## config.mk

```make
export PLATFORM = asap7
export DESIGN_NAME = aes_dr_cipher_collector
export DESIGN_NICKNAME = d
export VERILOG_FILES = /design/src/rtl/aes_dr_pkg.sv /design/src/rtl/dr_codeword_check.sv /design/src/rtl/aes_dr_cipher_collector.sv
export SDC_FILE = /design/constraint.sdc
export NUM_CORES = 1
export LEC_CHECK = 0
export BUFFER_PORTS_ARGS = -buffer_cell BUFx2_ASAP7_75t_R
export CAP_MARGIN = 20
export CORE_AREA = 1.2 1.2 16.1 16.3
export CORNER = BC
export CTS_CLUSTER_SIZE = 25
export DETAILED_ROUTE_END_ITERATION = 7
export DIE_AREA = 0 0 17.3 17.5
export GPL_TIMING_DRIVEN = 0
export MAX_ROUTING_LAYER = M5
export PLACE_DENSITY = 0.76
export SYNTH_ARGS = -nofsm -noshare
export SYNTH_HDL_FRONTEND = slang
export SYNTH_SLANG_ARGS = --single-unit
```

## constraint.sdc

```tcl
# times in ps, capacitances in fF
create_clock -name Clk -period 216 [get_ports Clk]
set_input_delay 43.2 -clock Clk [delete_from_list [all_inputs] [get_ports Clk]]
set_output_delay 43.2 -clock Clk [all_outputs]
set_load 1 [all_outputs]
```

## src/rtl/aes_dr_pkg.sv

```systemverilog
// aes_dr_pkg: shared types and defaults for the dual-rail AES output stages
package aes_dr_pkg;
  localparam int DR_N = 128;
  localparam int DR_W = 32;
  typedef enum logic [1:0] {IDLE, ARMED, STREAM, FAULT} state_e;
  localparam logic [1:0] FC_NONE    = 2'd0;
  localparam logic [1:0] FC_TIMEOUT = 2'd1;
  localparam logic [1:0] FC_BADPAIR = 2'd2;
  localparam logic [1:0] FC_OVERRUN = 2'd3;
endpackage

```

## src/rtl/dr_codeword_check.sv

```systemverilog
// dr_codeword_check: reduces a dual-rail word to all-bits-valid and any-(1,1)-pair flags
module dr_codeword_check #(
  parameter int N = aes_dr_pkg::DR_N
) (
  input  logic [N-1:0] t_i,
  input  logic [N-1:0] f_i,
  output logic         all_valid_o,
  output logic         any_bad_o
);
  assign all_valid_o = &(t_i ^ f_i);
  assign any_bad_o   = |(t_i & f_i);
endmodule

```

## src/rtl/aes_dr_cipher_collector.sv

```systemverilog
// aes_dr_cipher_collector: captures dual-rail ciphertext and streams it as W-bit words.
// AES_DR_FAULT_CHECK_EN enables codeword checks/timeout; otherwise capture after a fixed delay.
module aes_dr_cipher_collector
  import aes_dr_pkg::*;
#(
  parameter int N           = DR_N,
  parameter int W           = DR_W,
  parameter int TIMEOUT_CYC = 16,
  parameter int CAPTURE_DLY = 2
) (
  input  logic         Clk,
  input  logic         Reset,
  input  logic [N-1:0] Cipher_text_T,
  input  logic [N-1:0] Cipher_text_F,
  input  logic         Done,
  output logic [W-1:0] Out_Data,
  output logic         Out_Valid,
  input  logic         Out_Ready,
  output logic         Out_Last,
  output logic         Busy,
  output logic         Fault,
  output logic [1:0]   Fault_Code,
  input  logic         Fault_Clr
);
  localparam int NW = N / W;
  localparam int IW = $clog2(NW);
  localparam int TW = $clog2((TIMEOUT_CYC > CAPTURE_DLY ? TIMEOUT_CYC : CAPTURE_DLY) + 1);
  localparam logic [IW-1:0] LAST = IW'(NW - 1);

  state_e                  state_q, state_d;
  logic                    done_d_q;
  logic [TW-1:0]           timer_q, timer_d;
  logic [IW-1:0]           idx_q, idx_d;
  logic [NW-1:0][W-1:0]    cap_q, cap_d;
  logic [1:0]              code_q, code_d;
  logic                    done_rise;

  assign done_rise = Done & ~done_d_q;

`ifdef AES_DR_FAULT_CHECK_EN
  logic all_valid, any_bad;
  dr_codeword_check #(.N(N)) u_chk (
    .t_i        (Cipher_text_T),
    .f_i        (Cipher_text_F),
    .all_valid_o(all_valid),
    .any_bad_o  (any_bad)
  );
`else
  logic unused_f;
  assign unused_f = ^Cipher_text_F;
`endif

  always_ff @(posedge Clk or negedge Reset) begin
    if (!Reset) begin
      state_q  <= IDLE;
      done_d_q <= 1'b0;
      timer_q  <= '0;
      idx_q    <= '0;
      cap_q    <= '0;
      code_q   <= FC_NONE;
    end else begin
      state_q  <= state_d;
      done_d_q <= Done;
      timer_q  <= timer_d;
      idx_q    <= idx_d;
      cap_q    <= cap_d;
      code_q   <= code_d;
    end
  end

  always_comb begin
    state_d = state_q;
    timer_d = timer_q;
    idx_d   = idx_q;
    cap_d   = cap_q;
    code_d  = code_q;
    unique case (state_q)
      IDLE: if (done_rise) begin
        state_d = ARMED;
        timer_d = '0;
      end
`ifdef AES_DR_FAULT_CHECK_EN
      ARMED: if (any_bad) begin
        state_d = FAULT;
        code_d  = FC_BADPAIR;
      end else if (all_valid) begin
        state_d = STREAM;
        cap_d   = Cipher_text_T;
        idx_d   = '0;
      end else if (timer_q == TW'(TIMEOUT_CYC - 1)) begin
        state_d = FAULT;
        code_d  = FC_TIMEOUT;
      end else begin
        timer_d = timer_q + TW'(1);
      end
`else
      ARMED: if (timer_q == TW'(CAPTURE_DLY - 1)) begin
        state_d = STREAM;
        cap_d   = Cipher_text_T;
        idx_d   = '0;
      end else begin
        timer_d = timer_q + TW'(1);
      end
`endif
      // a fresh Done while words are still owed to the host aborts the stream
      STREAM: if (done_rise) begin
        state_d = FAULT;
        code_d  = FC_OVERRUN;
      end else if (Out_Ready) begin
        idx_d   = idx_q + IW'(1);
        state_d = (idx_q == LAST) ? IDLE : STREAM;
      end
      FAULT: if (Fault_Clr) begin
        state_d = IDLE;
        code_d  = FC_NONE;
      end
    endcase
  end

  always_comb begin
    Out_Valid  = (state_q == STREAM);
    Out_Data   = Out_Valid ? cap_q[LAST - idx_q] : '0;
    Out_Last   = Out_Valid & (idx_q == LAST);
    Busy       = (state_q != IDLE);
    Fault      = (state_q == FAULT);
    Fault_Code = code_q;
  end
endmodule

```

Yosys cells after proc, flatten, opt, wreduce, memory -nomap -nowiden:

Cells that the tools add are included.

* logic and storage cells: 58
* output and inout bits: 38
* bits of input ports: 261
* latch bits: 0
* memories: 0
* bits in read-only memories: 0
* RAM bits: 0
* bits in registers: 140

* eq/ne operators: 13
* $add $sub $neg: 3
* bitwise gates (word level): 3
* mux-type cells: 19
* reduce and logical (&&, ||, !) cells: 10
* shift operators: 0
* $lt $le $gt $ge: 1
* div/mod/pow operators: 0
* multiply operators: 0

Operators with widths (count)
* 32-bit binary-select mux with 2-bit select: 1
* 32-bit two-way mux: 2
* 2-bit two-way mux: 10
* 5-bit two-way mux: 2
* 5-bit one-hot mux with 2 select lines: 1
* 2-bit != test, second input constant: 4
* 2-bit one-hot mux with 2 select lines: 2
* 2-bit one-hot mux with 4 select lines: 1
* 4-bit AND reduction: 2
* 2-bit nonzero test: 4
* 2-bit equality test, second input constant: 3
* 2-bit by 1-bit != test with 1-bit output, second input constant: 3
* 3-bit AND reduction: 2
* 5-bit by 1-bit adder with 5-bit output, second input constant: 1
* 5-bit by 1-bit equality test with 1-bit output, second input constant: 1
* 2-bit by 3-bit < comparator with 1-bit output, second input constant: 1
* 3-bit by 1-bit != test with 1-bit output, second input constant: 1
* 2-bit by 1-bit adder with 2-bit output, second input constant: 1
* 1-bit bitwise AND: 2
* 2-bit by 1-bit equality test with 1-bit output, second input constant: 1
* 2-bit zero test: 1
* 2-bit AND reduction: 1
* 2-bit subtractor, first input constant: 1
* 1-bit inverter: 1

Logic depth before layout (Yosys ltp):

Gate-level depths: netlist of the first run.

* word-level depth: 5
* mapped depth: 6

Least setup slack after synthesis of the first run:

No wires, ideal clock.

* kind: reg2out
* from: register idx_q[0]
* to: output Out_Data[17]
* setup slack: 15.3 ps
* arrival: 157.5 ps
* buffers on the path: 3
* cell stages (with the launch flop): 7
* cells stage by stage: DFFASRHQNx1 -> BUFx2 -> BUFx2 -> BUFx2 -> NAND2x1 -> OA211x2 -> OA21x2

* word-level cells in the longest chain between the ends: 4

Ends and longest elaborated chain
* from (decl): line aes_dr_cipher_collector.sv:33 `logic [IW-1:0] idx_q, idx_d;`
* from (signal assigned): line aes_dr_cipher_collector.sv:65 `idx_q <= idx_d;`
* 2-bit subtractor: line aes_dr_cipher_collector.sv:122 `Out_Data = Out_Valid ? cap_q[LAST - idx_q] : '0;`
* 32-bit binary-select mux with 2-bit select: line aes_dr_cipher_collector.sv:122
* 32-bit two-way mux (not written as such): line aes_dr_cipher_collector.sv:122
* 32-bit two-way mux: line aes_dr_cipher_collector.sv:122
* to (decl): line aes_dr_cipher_collector.sv:16 `output logic [W-1:0] Out_Data,`

No other way between the ends. The select of a mux whose other input is x is not followed.

Worst setup path in the final report of the first run:

* from: register idx_q[0]
* to: output Out_Data[23]

Same word-level chain as after synthesis.

==> qor.csv, run 1 <==
metric,value,unit
run status,finished with violations,
violations in the final reports,negative setup slack,
slew margin rel.,0.672,
count of max-cap constraint violations,0,
setup slack of the critical path after layout,-45.3,ps
M4 routed wirelength,362,um
ratio of routed vias to standard cells,6.84,
slowest cell delay on critical path,42,ps
number of H-tree branching levels,4,
Clock Sink Count,139,
I/O Buffers,170,
effective utilization at floorplan,0.494,
largest net degree at the start of global routing,61,
layout cell share with drive strength beyond 1,0.481,
yosys warns,1,
TritonCTS clock tree,built,
number of failing setup endpoints in the final timing report,35,
path category of the worst min-delay check,in -> reg,
Arrival @ worst endpoint,218,ps
number of cell rows,55,
unrepaired setup endpoints after global routing,true,
kind of start point of the critical path,register,
detailed-placement wirelength estimate,2180,um
overflow left after global routing,0,
total leakage power,0.0758,uW
worst-skew pair later-pin latency,63,ps
"Avg Cell Area, Syn",0.145,sq um
ANT cells,0,
chip width,17.3,um
floorplan core area,221,sq um
Die Y-Extent,17.5,um
All-Layer GR Usage,0.156,
flip-flop and latch count after synthesis,139,
wire length of the first global-routing pass,4550,um
buffer depth of the longest clock path,2,
via count,9253,
M3 WL,1460,um
peak supply drop,13800,uV
required time worst endpoint,173,ps
endpoint type of the worst setup path,primary output,
"commonest non-fill, non-tap cell in the layout",BUFx2_ASAP7_75t_R,
setup slack on the worst flop-to-flop path,4,ps
largest fanout on the critical path,10,
worst setup path category,reg -> out,
count of routing violations after the opening detailed-route iteration,200,
routed wire length,2990,um
Max Fclk,3.83,GHz
utilization of the core after routing,0.679,
DR top layer,M5,
count of final hold-check violations,0,
min Tclk post-route,261,ps
clock slew seen by the registers of the worst setup and hold paths,13,ps
Total Negative Setup Slacks,-1403,ps
number of iterations in the first detailed-routing pass,4,
drc violations,0,
count of unique library cells instantiated by Yosys,27,
number of buffers created by CTS,17,
ordered cell list for the critical path,"BUFx6f, BUFx12f, BUFx4f, OA211x2, OA21x2, BUFx2",
wire length per cell after detailed routing,2.21,um
last weighted congestion value of the routability-driven placer,0.647,
worst-case clock skew,4.82,ps
sequential fraction of the synthesis area,0.483,
I/O pin total,299,
Final #Nets,1490,
fin crit share,1.21,
total standard cell area after synthesis,109,sq um
worst hold slack,4.00,ps
area of the die,303,sq um
number of max-slew violations in the final report,0,
vias in the first global route,8727,
number of instances in the synthesized netlist,750,
actual slew at the worst max-slew pin,105,ps
"leading cell types in the layout, fill and taps excluded","BUFx2_ASAP7_75t_R, DFFASRHQNx1_ASAP7_75t_R, TIEHIx1_ASAP7_75t_R",
PwrDens,42800,mW/mm^2
root cell of the clock tree,BUFx4_ASAP7_75t_R,
number of nets still failing antenna checks after routing,0,
"Max stage delay cell, worst path",DFFASRHQNx1_ASAP7_75t_R,
synthesis-to-layout area growth,37.3,%
routed length on M2,1060,um
-- worst max-delay path: cells and delay by family (launching register included) --
kind,cells,cell delay (ps)
flops,1,42
compound gates,2,45
buf+inv,4,66
-- kinds of logic (layout without fill, tap and decap cells) --
kind of cell	count (synthesis)	after routing	synth area share
flops	139	139	0.483
other cells	1	139	0.000401
simple gates	93	93	0.0780
compound gates	370	370	0.348
buf+inv	147	501	0.0908
-- flip-flops by register name (all words and copies together), names as in the netlist --
name        flops
cap_q         128
done_d_q        1
Fault_Code      1
timer_q         5
idx_q           2
state_q         2
-- power by group --
group | internal, uW | switching [uW]
clock network | 597 | 404
registers | 1680 | 304
logic | 1820 | 1610
total | 4090 | 2320
-- synth_stat cells --
library cell | number | area, sq um
AOI211x1_ASAP7_75t_R | 1 | 0.175
AND2x4_ASAP7_75t_R | 1 | 0.146
OR2x2_ASAP7_75t_R | 2 | 0.175
BUFx6f_ASAP7_75t_R | 19 | 2.77
OA211x2_ASAP7_75t_R | 64 | 7.46
AOI21x1_ASAP7_75t_R | 64 | 7.46
INVx1_ASAP7_75t_R | 78 | 3.41
OAI22x1_ASAP7_75t_R | 1 | 0.146
BUFx2_ASAP7_75t_R | 47 | 3.43
BUFx3_ASAP7_75t_R | 2 | 0.175
OR4x1_ASAP7_75t_R | 2 | 0.204
OR5x1_ASAP7_75t_R | 1 | 0.117
TIEHIx1_ASAP7_75t_R | 1 | 0.0437
OAI21x1_ASAP7_75t_R | 3 | 0.350
AND5x2_ASAP7_75t_R | 1 | 0.292
NOR2x1_ASAP7_75t_R | 2 | 0.175
AND2x2_ASAP7_75t_R | 3 | 0.262
AND3x1_ASAP7_75t_R | 5 | 0.437
AND4x1_ASAP7_75t_R | 3 | 0.306
DFFASRHQNx1_ASAP7_75t_R | 139 | 52.7
OA21x2_ASAP7_75t_R | 100 | 10.2
AO22x1_ASAP7_75t_R | 1 | 0.131
AO21x1_ASAP7_75t_R | 135 | 11.8
OR3x1_ASAP7_75t_R | 4 | 0.350
BUFx5_ASAP7_75t_R | 1 | 0.117
AOI22x1_ASAP7_75t_R | 1 | 0.146
NAND2x1_ASAP7_75t_R | 69 | 6.04
-- per-stage QoR --
step                cell area [sq um]  worst slack, ps  power (uW)  std cells
floorplan                         115             15.3        4560        888
global placement                  131            -15.5        5090       1168
detailed placement                131            -14.7        5120       1170
CTS                               150            -47.3        6390       1352
global route                      150            -51.7        6590       1352
finish                            150            -45.3        6410       1352
-- path summary, 6_finish.rpt --
check | from | cells after the start | end
max in group asynchronous | Reset | 4 | cap_q[31]
min in group asynchronous | Reset | 3 | cap_q[116]
max reg2reg | timer_q[2] | 6 | cap_q[72]
min | Cipher_text_T[98] | 3 | cap_q[98]
max | idx_q[0] | 6 | Out_Data[23]
min reg2reg | timer_q[0] | 1 | timer_q[0]
-- cell type report --
class	instances	area [sq um]
fillers	1171	70.9
plain buffers	68	7.74
tie cells	139	6.08
clock buffers	24	4.55
flip-flops and latches	139	52.7
repair buffers	323	24.7
clock inverters	8	0.656
well taps	110	3.21
multi-input cells	463	46.6
inverters	78	3.44
-- what timing repair did --
| action | in CTS | in global routing |
|---|---|---|
| pin swaps | 1 | 0 |
| gates cloned | 2 | 1 |
| resized for setup | 71 | 8 |
| hold endpoints to repair | 151 | 0 |
| hold buffers | 134 | 0 |
| setup endpoints to repair | 35 | 36 |
| setup buffers | 14 | 1 |
-- per-layer routing --
layer  up-vias  GRT usage
M5           0     0.0347
M3         752      0.242
M7           -          -
M2        4999      0.282
M1        3395          -
M4         107     0.0290
M6           0          -
(Power assumes the default switching activity.)
==> run 2: changes to the inputs <==
==> constraint.sdc (replaced) <==
# times in ps, capacitances in fF
create_clock -name Clk -period 340 [get_ports Clk]
set_input_delay 68 -clock Clk [delete_from_list [all_inputs] [get_ports Clk]]
set_output_delay 68 -clock Clk [all_outputs]
set_load 1 [all_outputs]
==> run 2 against run 1 <==
The run now ends clean; via count shrank 7.9%; clock power down 37%; non-clock buffer count is 150 lower; flip-flop and latch count unchanged; sequential power decreased by 36%; design area decreased by 8.8%; critical path type unchanged; combinational power is 42% lower; clock skew fell by 0.56 ps; critical endpoint is now Out_Data[17].
==> qor.csv, run 2 (synthesis gave the netlist of run 1 again) <==
metric,value,unit,change
max reg flops,128,,unchanged
largest net degree at the start of global routing,61,,unchanged
Max Fclk,3.11,GHz,
area of placed instances,131,sq um,unchanged
I/O pin total,299,,unchanged
routed length on M2,1050,um,was 1060 um
ordered cell list for the critical path,"BUFx2, BUFx2, BUFx2, NAND2x1, OA211x2, OA21x2, BUFx2",,"was BUFx6f, BUFx12f, BUFx4f, OA211x2, OA21x2, BUFx2"
detailed-placement wirelength estimate,2180,um,unchanged
Fillers,1264,,was 1171
critical path buffer and inverter count,4,,unchanged
slew margin rel.,0.679,,was 0.672
root cell of the clock tree,BUFx4_ASAP7_75t_R,,unchanged
Die Y-Extent,17.5,um,unchanged
number of iterations in the first detailed-routing pass,4,,unchanged
run status,"complete, no violations",,was finished with violations
worst hold slack,7.51,ps,was 4.00 ps
All-Layer GR Usage,0.147,,was 0.156
number of nets still failing antenna checks after routing,0,,unchanged
count of hold buffers inserted by post-cts repair,0,,was 134
"CP delay by family, top",buffers and inverters,,unchanged
drc violations,0,,unchanged
required time worst endpoint,272,ps,was 173 ps
endpoint type of the worst setup path,primary output,,unchanged
floorplan core area,221,sq um,unchanged
last weighted congestion value of the routability-driven placer,0.647,,unchanged
setup repair bufs after CTS,0,,was 14
number of cell rows,55,,unchanged
ANT cells,0,,unchanged
effective utilization at floorplan,0.494,,unchanged
number of buffers created by CTS,17,,unchanged
Arrival @ worst endpoint,253,ps,was 218 ps
setup slack of the critical path after layout,18.7,ps,was -45.3 ps
synthesis-to-layout area growth,25.2,%,was 37.3%
area occupied by multi-input gates,46.4,sq um,was 46.6 sq um
number of H-tree branching levels,4,,unchanged
M4 routed wirelength,320,um,was 362 um
wire length of the first global-routing pass,4250,um,was 4550 um
min Tclk post-route,321,ps,
peak supply drop,7950,uV,was 13800 uV
count of routing violations after the opening detailed-route iteration,228,,was 200
biggest registers after layout,"cap_q: 128 flops, timer_q: 5 flops",,unchanged
number of failing setup endpoints in the final timing report,0,,was 35
Clock Sink Count,139,,unchanged
post-route cell area,137,sq um,was 150 sq um
actual slew at the worst max-slew pin,103,ps,was 105 ps
count of final hold-check violations,0,,unchanged
M3 WL,1310,um,was 1460 um
via count,8519,,was 9253
path category of the worst min-delay check,in -> reg,,unchanged
area of the die,303,sq um,unchanged
ratio of routed vias to standard cells,7.09,,was 6.84
largest fanout on the critical path,10,,unchanged
kind of start point of the critical path,register,,unchanged
chip width,17.3,um,unchanged
worst setup path category,reg -> out,,unchanged
count of max-cap constraint violations,0,,unchanged
worst-case clock skew,4.26,ps,was 4.82 ps
fin crit share,0.945,,
pre-CTS setup slack,84.5,ps,was -14.7 ps
slowest cell delay on critical path,38,ps,was 42 ps
routed wire length,2820,um,was 2990 um
worst-skew pair later-pin latency,62,ps,was 63 ps
unrepaired setup endpoints after global routing,false,,was true
"leading cell types in the layout, fill and taps excluded","BUFx2_ASAP7_75t_R, DFFASRHQNx1_ASAP7_75t_R, TIEHIx1_ASAP7_75t_R",,unchanged
wire length per cell after detailed routing,2.34,um,was 2.21 um
Final #Nets,1340,,was 1490
most flop-heavy register,cap_q,,unchanged
clock slew seen by the registers of the worst setup and hold paths,12,ps,was 13 ps
overflow left after global routing,0,,unchanged
number of max-slew violations in the final report,0,,unchanged
cts repair resizes,0,,was 71
Total Negative Setup Slacks,0,ps,was -1403 ps
cell mode on critical path,BUFx2_ASAP7_75t_R,,
TritonCTS clock tree,built,,unchanged
sequential cell area,52.7,sq um,unchanged
I/O Buffers,170,,unchanged
PwrDens,28500,mW/mm^2,was 42800 mW/mm^2
total leakage power,0.0657,uW,was 0.0758 uW
layout cell share with drive strength beyond 1,0.407,,was 0.481
"Max stage delay cell, worst path",DFFASRHQNx1_ASAP7_75t_R,,unchanged
buffer depth of the longest clock path,2,,unchanged
"commonest non-fill, non-tap cell in the layout",BUFx2_ASAP7_75t_R,,unchanged
vias in the first global route,7868,,was 8727
[run 2: cell types whose count changed in the layout (fill, tap and decap cells not counted), moves of 2 or more]
cell,change
INVx1_ASAP7_75t_R,+2
BUFx3_ASAP7_75t_R,-30
BUFx4f_ASAP7_75t_R,-7
BUFx6f_ASAP7_75t_R,-12
BUFx12f_ASAP7_75t_R,-2
INVx2_ASAP7_75t_R,-2
BUFx2_ASAP7_75t_R,-99
[run 2: final timing paths]
path,cells after the start,start,to,slack [ps]
max,7,idx_q[0],Out_Data[17],19
min,1,Done,done_d_q,8
max reg2reg,6,timer_q[2],cap_q[74],129
min reg2reg,1,timer_q[0],timer_q[0],44
max in group asynchronous,2,Reset,cap_q[17],258
min in group asynchronous,1,Reset,cap_q[102],11
[run 2: cell type report]
class / count / share of cell area
Buffer: 69 / 0.0475
Inverter: 78 / 0.0250
Clock inverter: 8 / 0.00481
Tie cell: 139 / 0.0445
Multi-Input combinational cell: 463 / 0.340
Clock buffer: 24 / 0.0333
Tap cell: 110 / 0.0235
Timing Repair Buffer: 172 / 0.0956
Sequential cell: 139 / 0.386
[run 2: metrics by stage]
step | util | power [uW] | cells
finish | 0.619 | 3890 | 1202
global route | 0.619 | 4010 | 1202
CTS | 0.619 | 3880 | 1202
detailed placement | 0.596 | 3250 | 1170
global placement | 0.593 | 3240 | 1168
floorplan | - | 2900 | 888
[run 2: power by group]
| part | internal, uW | total, uW | switching [uW] |
|---|---|---|---|
| clock network | 379 | 635 | 255 |
| logic | 1020 | 1990 | 972 |
| registers | 1070 | 1260 | 194 |
[run 2: layer usage]
layer / GRT usage / share of wire
M2: 0.271 / 0.37
M3: 0.216 / 0.46
M4: 0.0283 / 0.11
M5: 0.0399 / 0.050
M6: - / 0
M7: - / 0
==> run 3: changes to the inputs <==
--- a/config.mk
+++ b/config.mk
@@ -14,7 +14,7 @@
 export DIE_AREA = 0 0 17.3 17.5
 export GPL_TIMING_DRIVEN = 0
 export MAX_ROUTING_LAYER = M5
-export PLACE_DENSITY = 0.76
+export PLACE_DENSITY = 0.83
 export SYNTH_ARGS = -nofsm -noshare
 export SYNTH_HDL_FRONTEND = slang
 export SYNTH_SLANG_ARGS = --single-unit
==> run 3 against run 2 <==
Fmax is 0.88% lower; routed wire length increased by 0.71%; flip-flop and latch count did not move; count of clock-buffer cells in the layout unchanged; sequential power barely moved; global-route usage up 0.12 points; worst hold slack worse by 0.15 ps; die area did not move; critical path type unchanged; critical endpoint is now Out_Data[18]; largest cell class unchanged; largest power group unchanged.
==> qor.csv, run 3 (synthesis gave the netlist of run 1 again) <==
metric,value,unit,change
buffer depth of the longest clock path,2,,unchanged
setup slack of the critical path after layout,15.8,ps,was 18.7 ps
Final #Nets,1340,,unchanged
All-Layer GR Usage,0.148,,was 0.147
wire length per cell after detailed routing,2.36,um,was 2.34 um
Total Negative Setup Slacks,0,ps,unchanged
number of iterations in the first detailed-routing pass,4,,unchanged
"Max stage delay cell, worst path",DFFASRHQNx1_ASAP7_75t_R,,unchanged
min Tclk post-route,324,ps,was 321 ps
run status,"complete, no violations",,unchanged
routed wire length,2840,um,was 2820 um
total leakage power,0.0660,uW,was 0.0657 uW
layout cell share with drive strength beyond 1,0.407,,unchanged
actual slew at the worst max-slew pin,90.2,ps,was 103 ps
number of failing setup endpoints in the final timing report,0,,unchanged
Fillers,1237,,was 1264
count of routing violations after the opening detailed-route iteration,267,,was 228
largest fanout on the critical path,10,,unchanged
number of buffers created by CTS,17,,unchanged
slew margin rel.,0.718,,was 0.679
TritonCTS clock tree,built,,unchanged
count of final hold-check violations,0,,unchanged
fin crit share,0.953,,was 0.945
count of hold buffers inserted by post-cts repair,0,,unchanged
post-route cell area,137,sq um,about the same
required time worst endpoint,272,ps,about the same
unrepaired setup endpoints after global routing,false,,unchanged
drc violations,0,,unchanged
root cell of the clock tree,BUFx4_ASAP7_75t_R,,unchanged
worst-case clock skew,3.22,ps,was 4.26 ps
clock slew seen by the registers of the worst setup and hold paths,11,ps,was 12 ps
biggest registers after layout,"cap_q: 128 flops, timer_q: 5 flops",,unchanged
Arrival @ worst endpoint,256,ps,was 253 ps
ANT cells,0,,unchanged
pre-CTS setup slack,82.5,ps,was 84.5 ps
wire length of the first global-routing pass,4290,um,was 4250 um
via count,8560,,was 8519
I/O pin total,299,,unchanged
floorplan core area,221,sq um,unchanged
sequential cell area,52.7,sq um,unchanged
kind of start point of the critical path,register,,unchanged
worst setup path category,reg -> out,,unchanged
path category of the worst min-delay check,in -> reg,,unchanged
most flop-heavy register,cap_q,,unchanged
cts repair resizes,0,,unchanged
largest net degree at the start of global routing,57,,was 61
area of placed instances,131,sq um,unchanged
number of max-slew violations in the final report,0,,unchanged
number of cell rows,55,,unchanged
area of the die,303,sq um,unchanged
number of nets still failing antenna checks after routing,0,,unchanged
"commonest non-fill, non-tap cell in the layout",BUFx2_ASAP7_75t_R,,unchanged
peak supply drop,7850,uV,was 7950 uV
cell mode on critical path,BUFx2_ASAP7_75t_R,,unchanged
max reg flops,128,,unchanged
Clock Sink Count,139,,unchanged
slowest cell delay on critical path,39,ps,was 38 ps
setup repair bufs after CTS,0,,unchanged
PwrDens,28700,mW/mm^2,was 28500 mW/mm^2
worst-skew pair later-pin latency,61,ps,was 62 ps
detailed-placement wirelength estimate,2210,um,was 2180 um
endpoint type of the worst setup path,primary output,,unchanged
area occupied by multi-input gates,46.4,sq um,unchanged
count of max-cap constraint violations,0,,unchanged
Max Fclk,3.08,GHz,was 3.11 GHz
ordered cell list for the critical path,"BUFx2, BUFx2, BUFx2, NAND2x1, OA211x2, OA21x2, BUFx2",,unchanged
overflow left after global routing,0,,unchanged
I/O Buffers,170,,unchanged
number of H-tree branching levels,4,,unchanged
effective utilization at floorplan,0.494,,unchanged
"leading cell types in the layout, fill and taps excluded","BUFx2_ASAP7_75t_R, DFFASRHQNx1_ASAP7_75t_R, TIEHIx1_ASAP7_75t_R",,unchanged
synthesis-to-layout area growth,25.4,%,was 25.2%
setup slack on the worst flop-to-flop path,129,ps,about the same
Die Y-Extent,17.5,um,unchanged
last weighted congestion value of the routability-driven placer,0.636,,was 0.647
ratio of routed vias to standard cells,7.12,,was 7.09
vias in the first global route,8029,,was 7868
chip width,17.3,um,unchanged
[run 3: layout make-up]
cell class | instances | area share
well taps | 110 | 0.0235
multi-input cells | 463 | 0.339
plain buffers | 69 | 0.0474
inverters | 78 | 0.0249
clock buffers | 24 | 0.0353
clock inverters | 8 | 0.00458
tie cells | 139 | 0.0445
repair buffers | 172 | 0.0954
flip-flops and latches | 139 | 0.385
[run 3: where the power goes]
part           switching [uW]  internal (uW)  total (uW)  leakage (uW)
combinational             976           1020        2000        0.0446
clock                     255            407         662       0.00502
sequential                197           1070        1260        0.0164
[run 3: routing by layer]
| layer | GRT usage | wire [um] |
|---|---|---|
| M2 | 0.269 | 1000 |
| M7 | - | 0 |
| M6 | - | 0 |
| M4 | 0.0265 | 349 |
| M5 | 0.0353 | 125 |
| M3 | 0.226 | 1360 |
[run 3: worst paths after layout]
check | startpoint | cells after the start | endpoint
max | idx_q[0] | 7 | Out_Data[18]
min | Done | 1 | done_d_q
max reg2reg | timer_q[2] | 6 | cap_q[30]
min reg2reg | timer_q[0] | 1 | timer_q[0]
max in group asynchronous | Reset | 3 | cap_q[22]
min in group asynchronous | Reset | 1 | cap_q[103]
[run 3: critical path: cells and delay by family (launching register included)]
| family | cells | cell delay (ps) |
|---|---|---|
| AO/OA/AOI/OAI | 2 | 45 |
| buffers and inverters | 4 | 97 |
| flip-flops | 1 | 39 |
| AND/OR/NAND/NOR | 1 | 10 |
[run 3: per-stage QoR]
stage	instances	hold slack [ps]	total power (uW)	utilization
final	1202	7.35	3920	0.620
after global routing	1202	4.46	4040	0.620
after CTS	1202	5.02	3910	0.620
after detailed placement	1170	42.5	3260	0.596
after global placement	1168	43.3	3230	0.593
after floorplan	888	40.5	2900	-
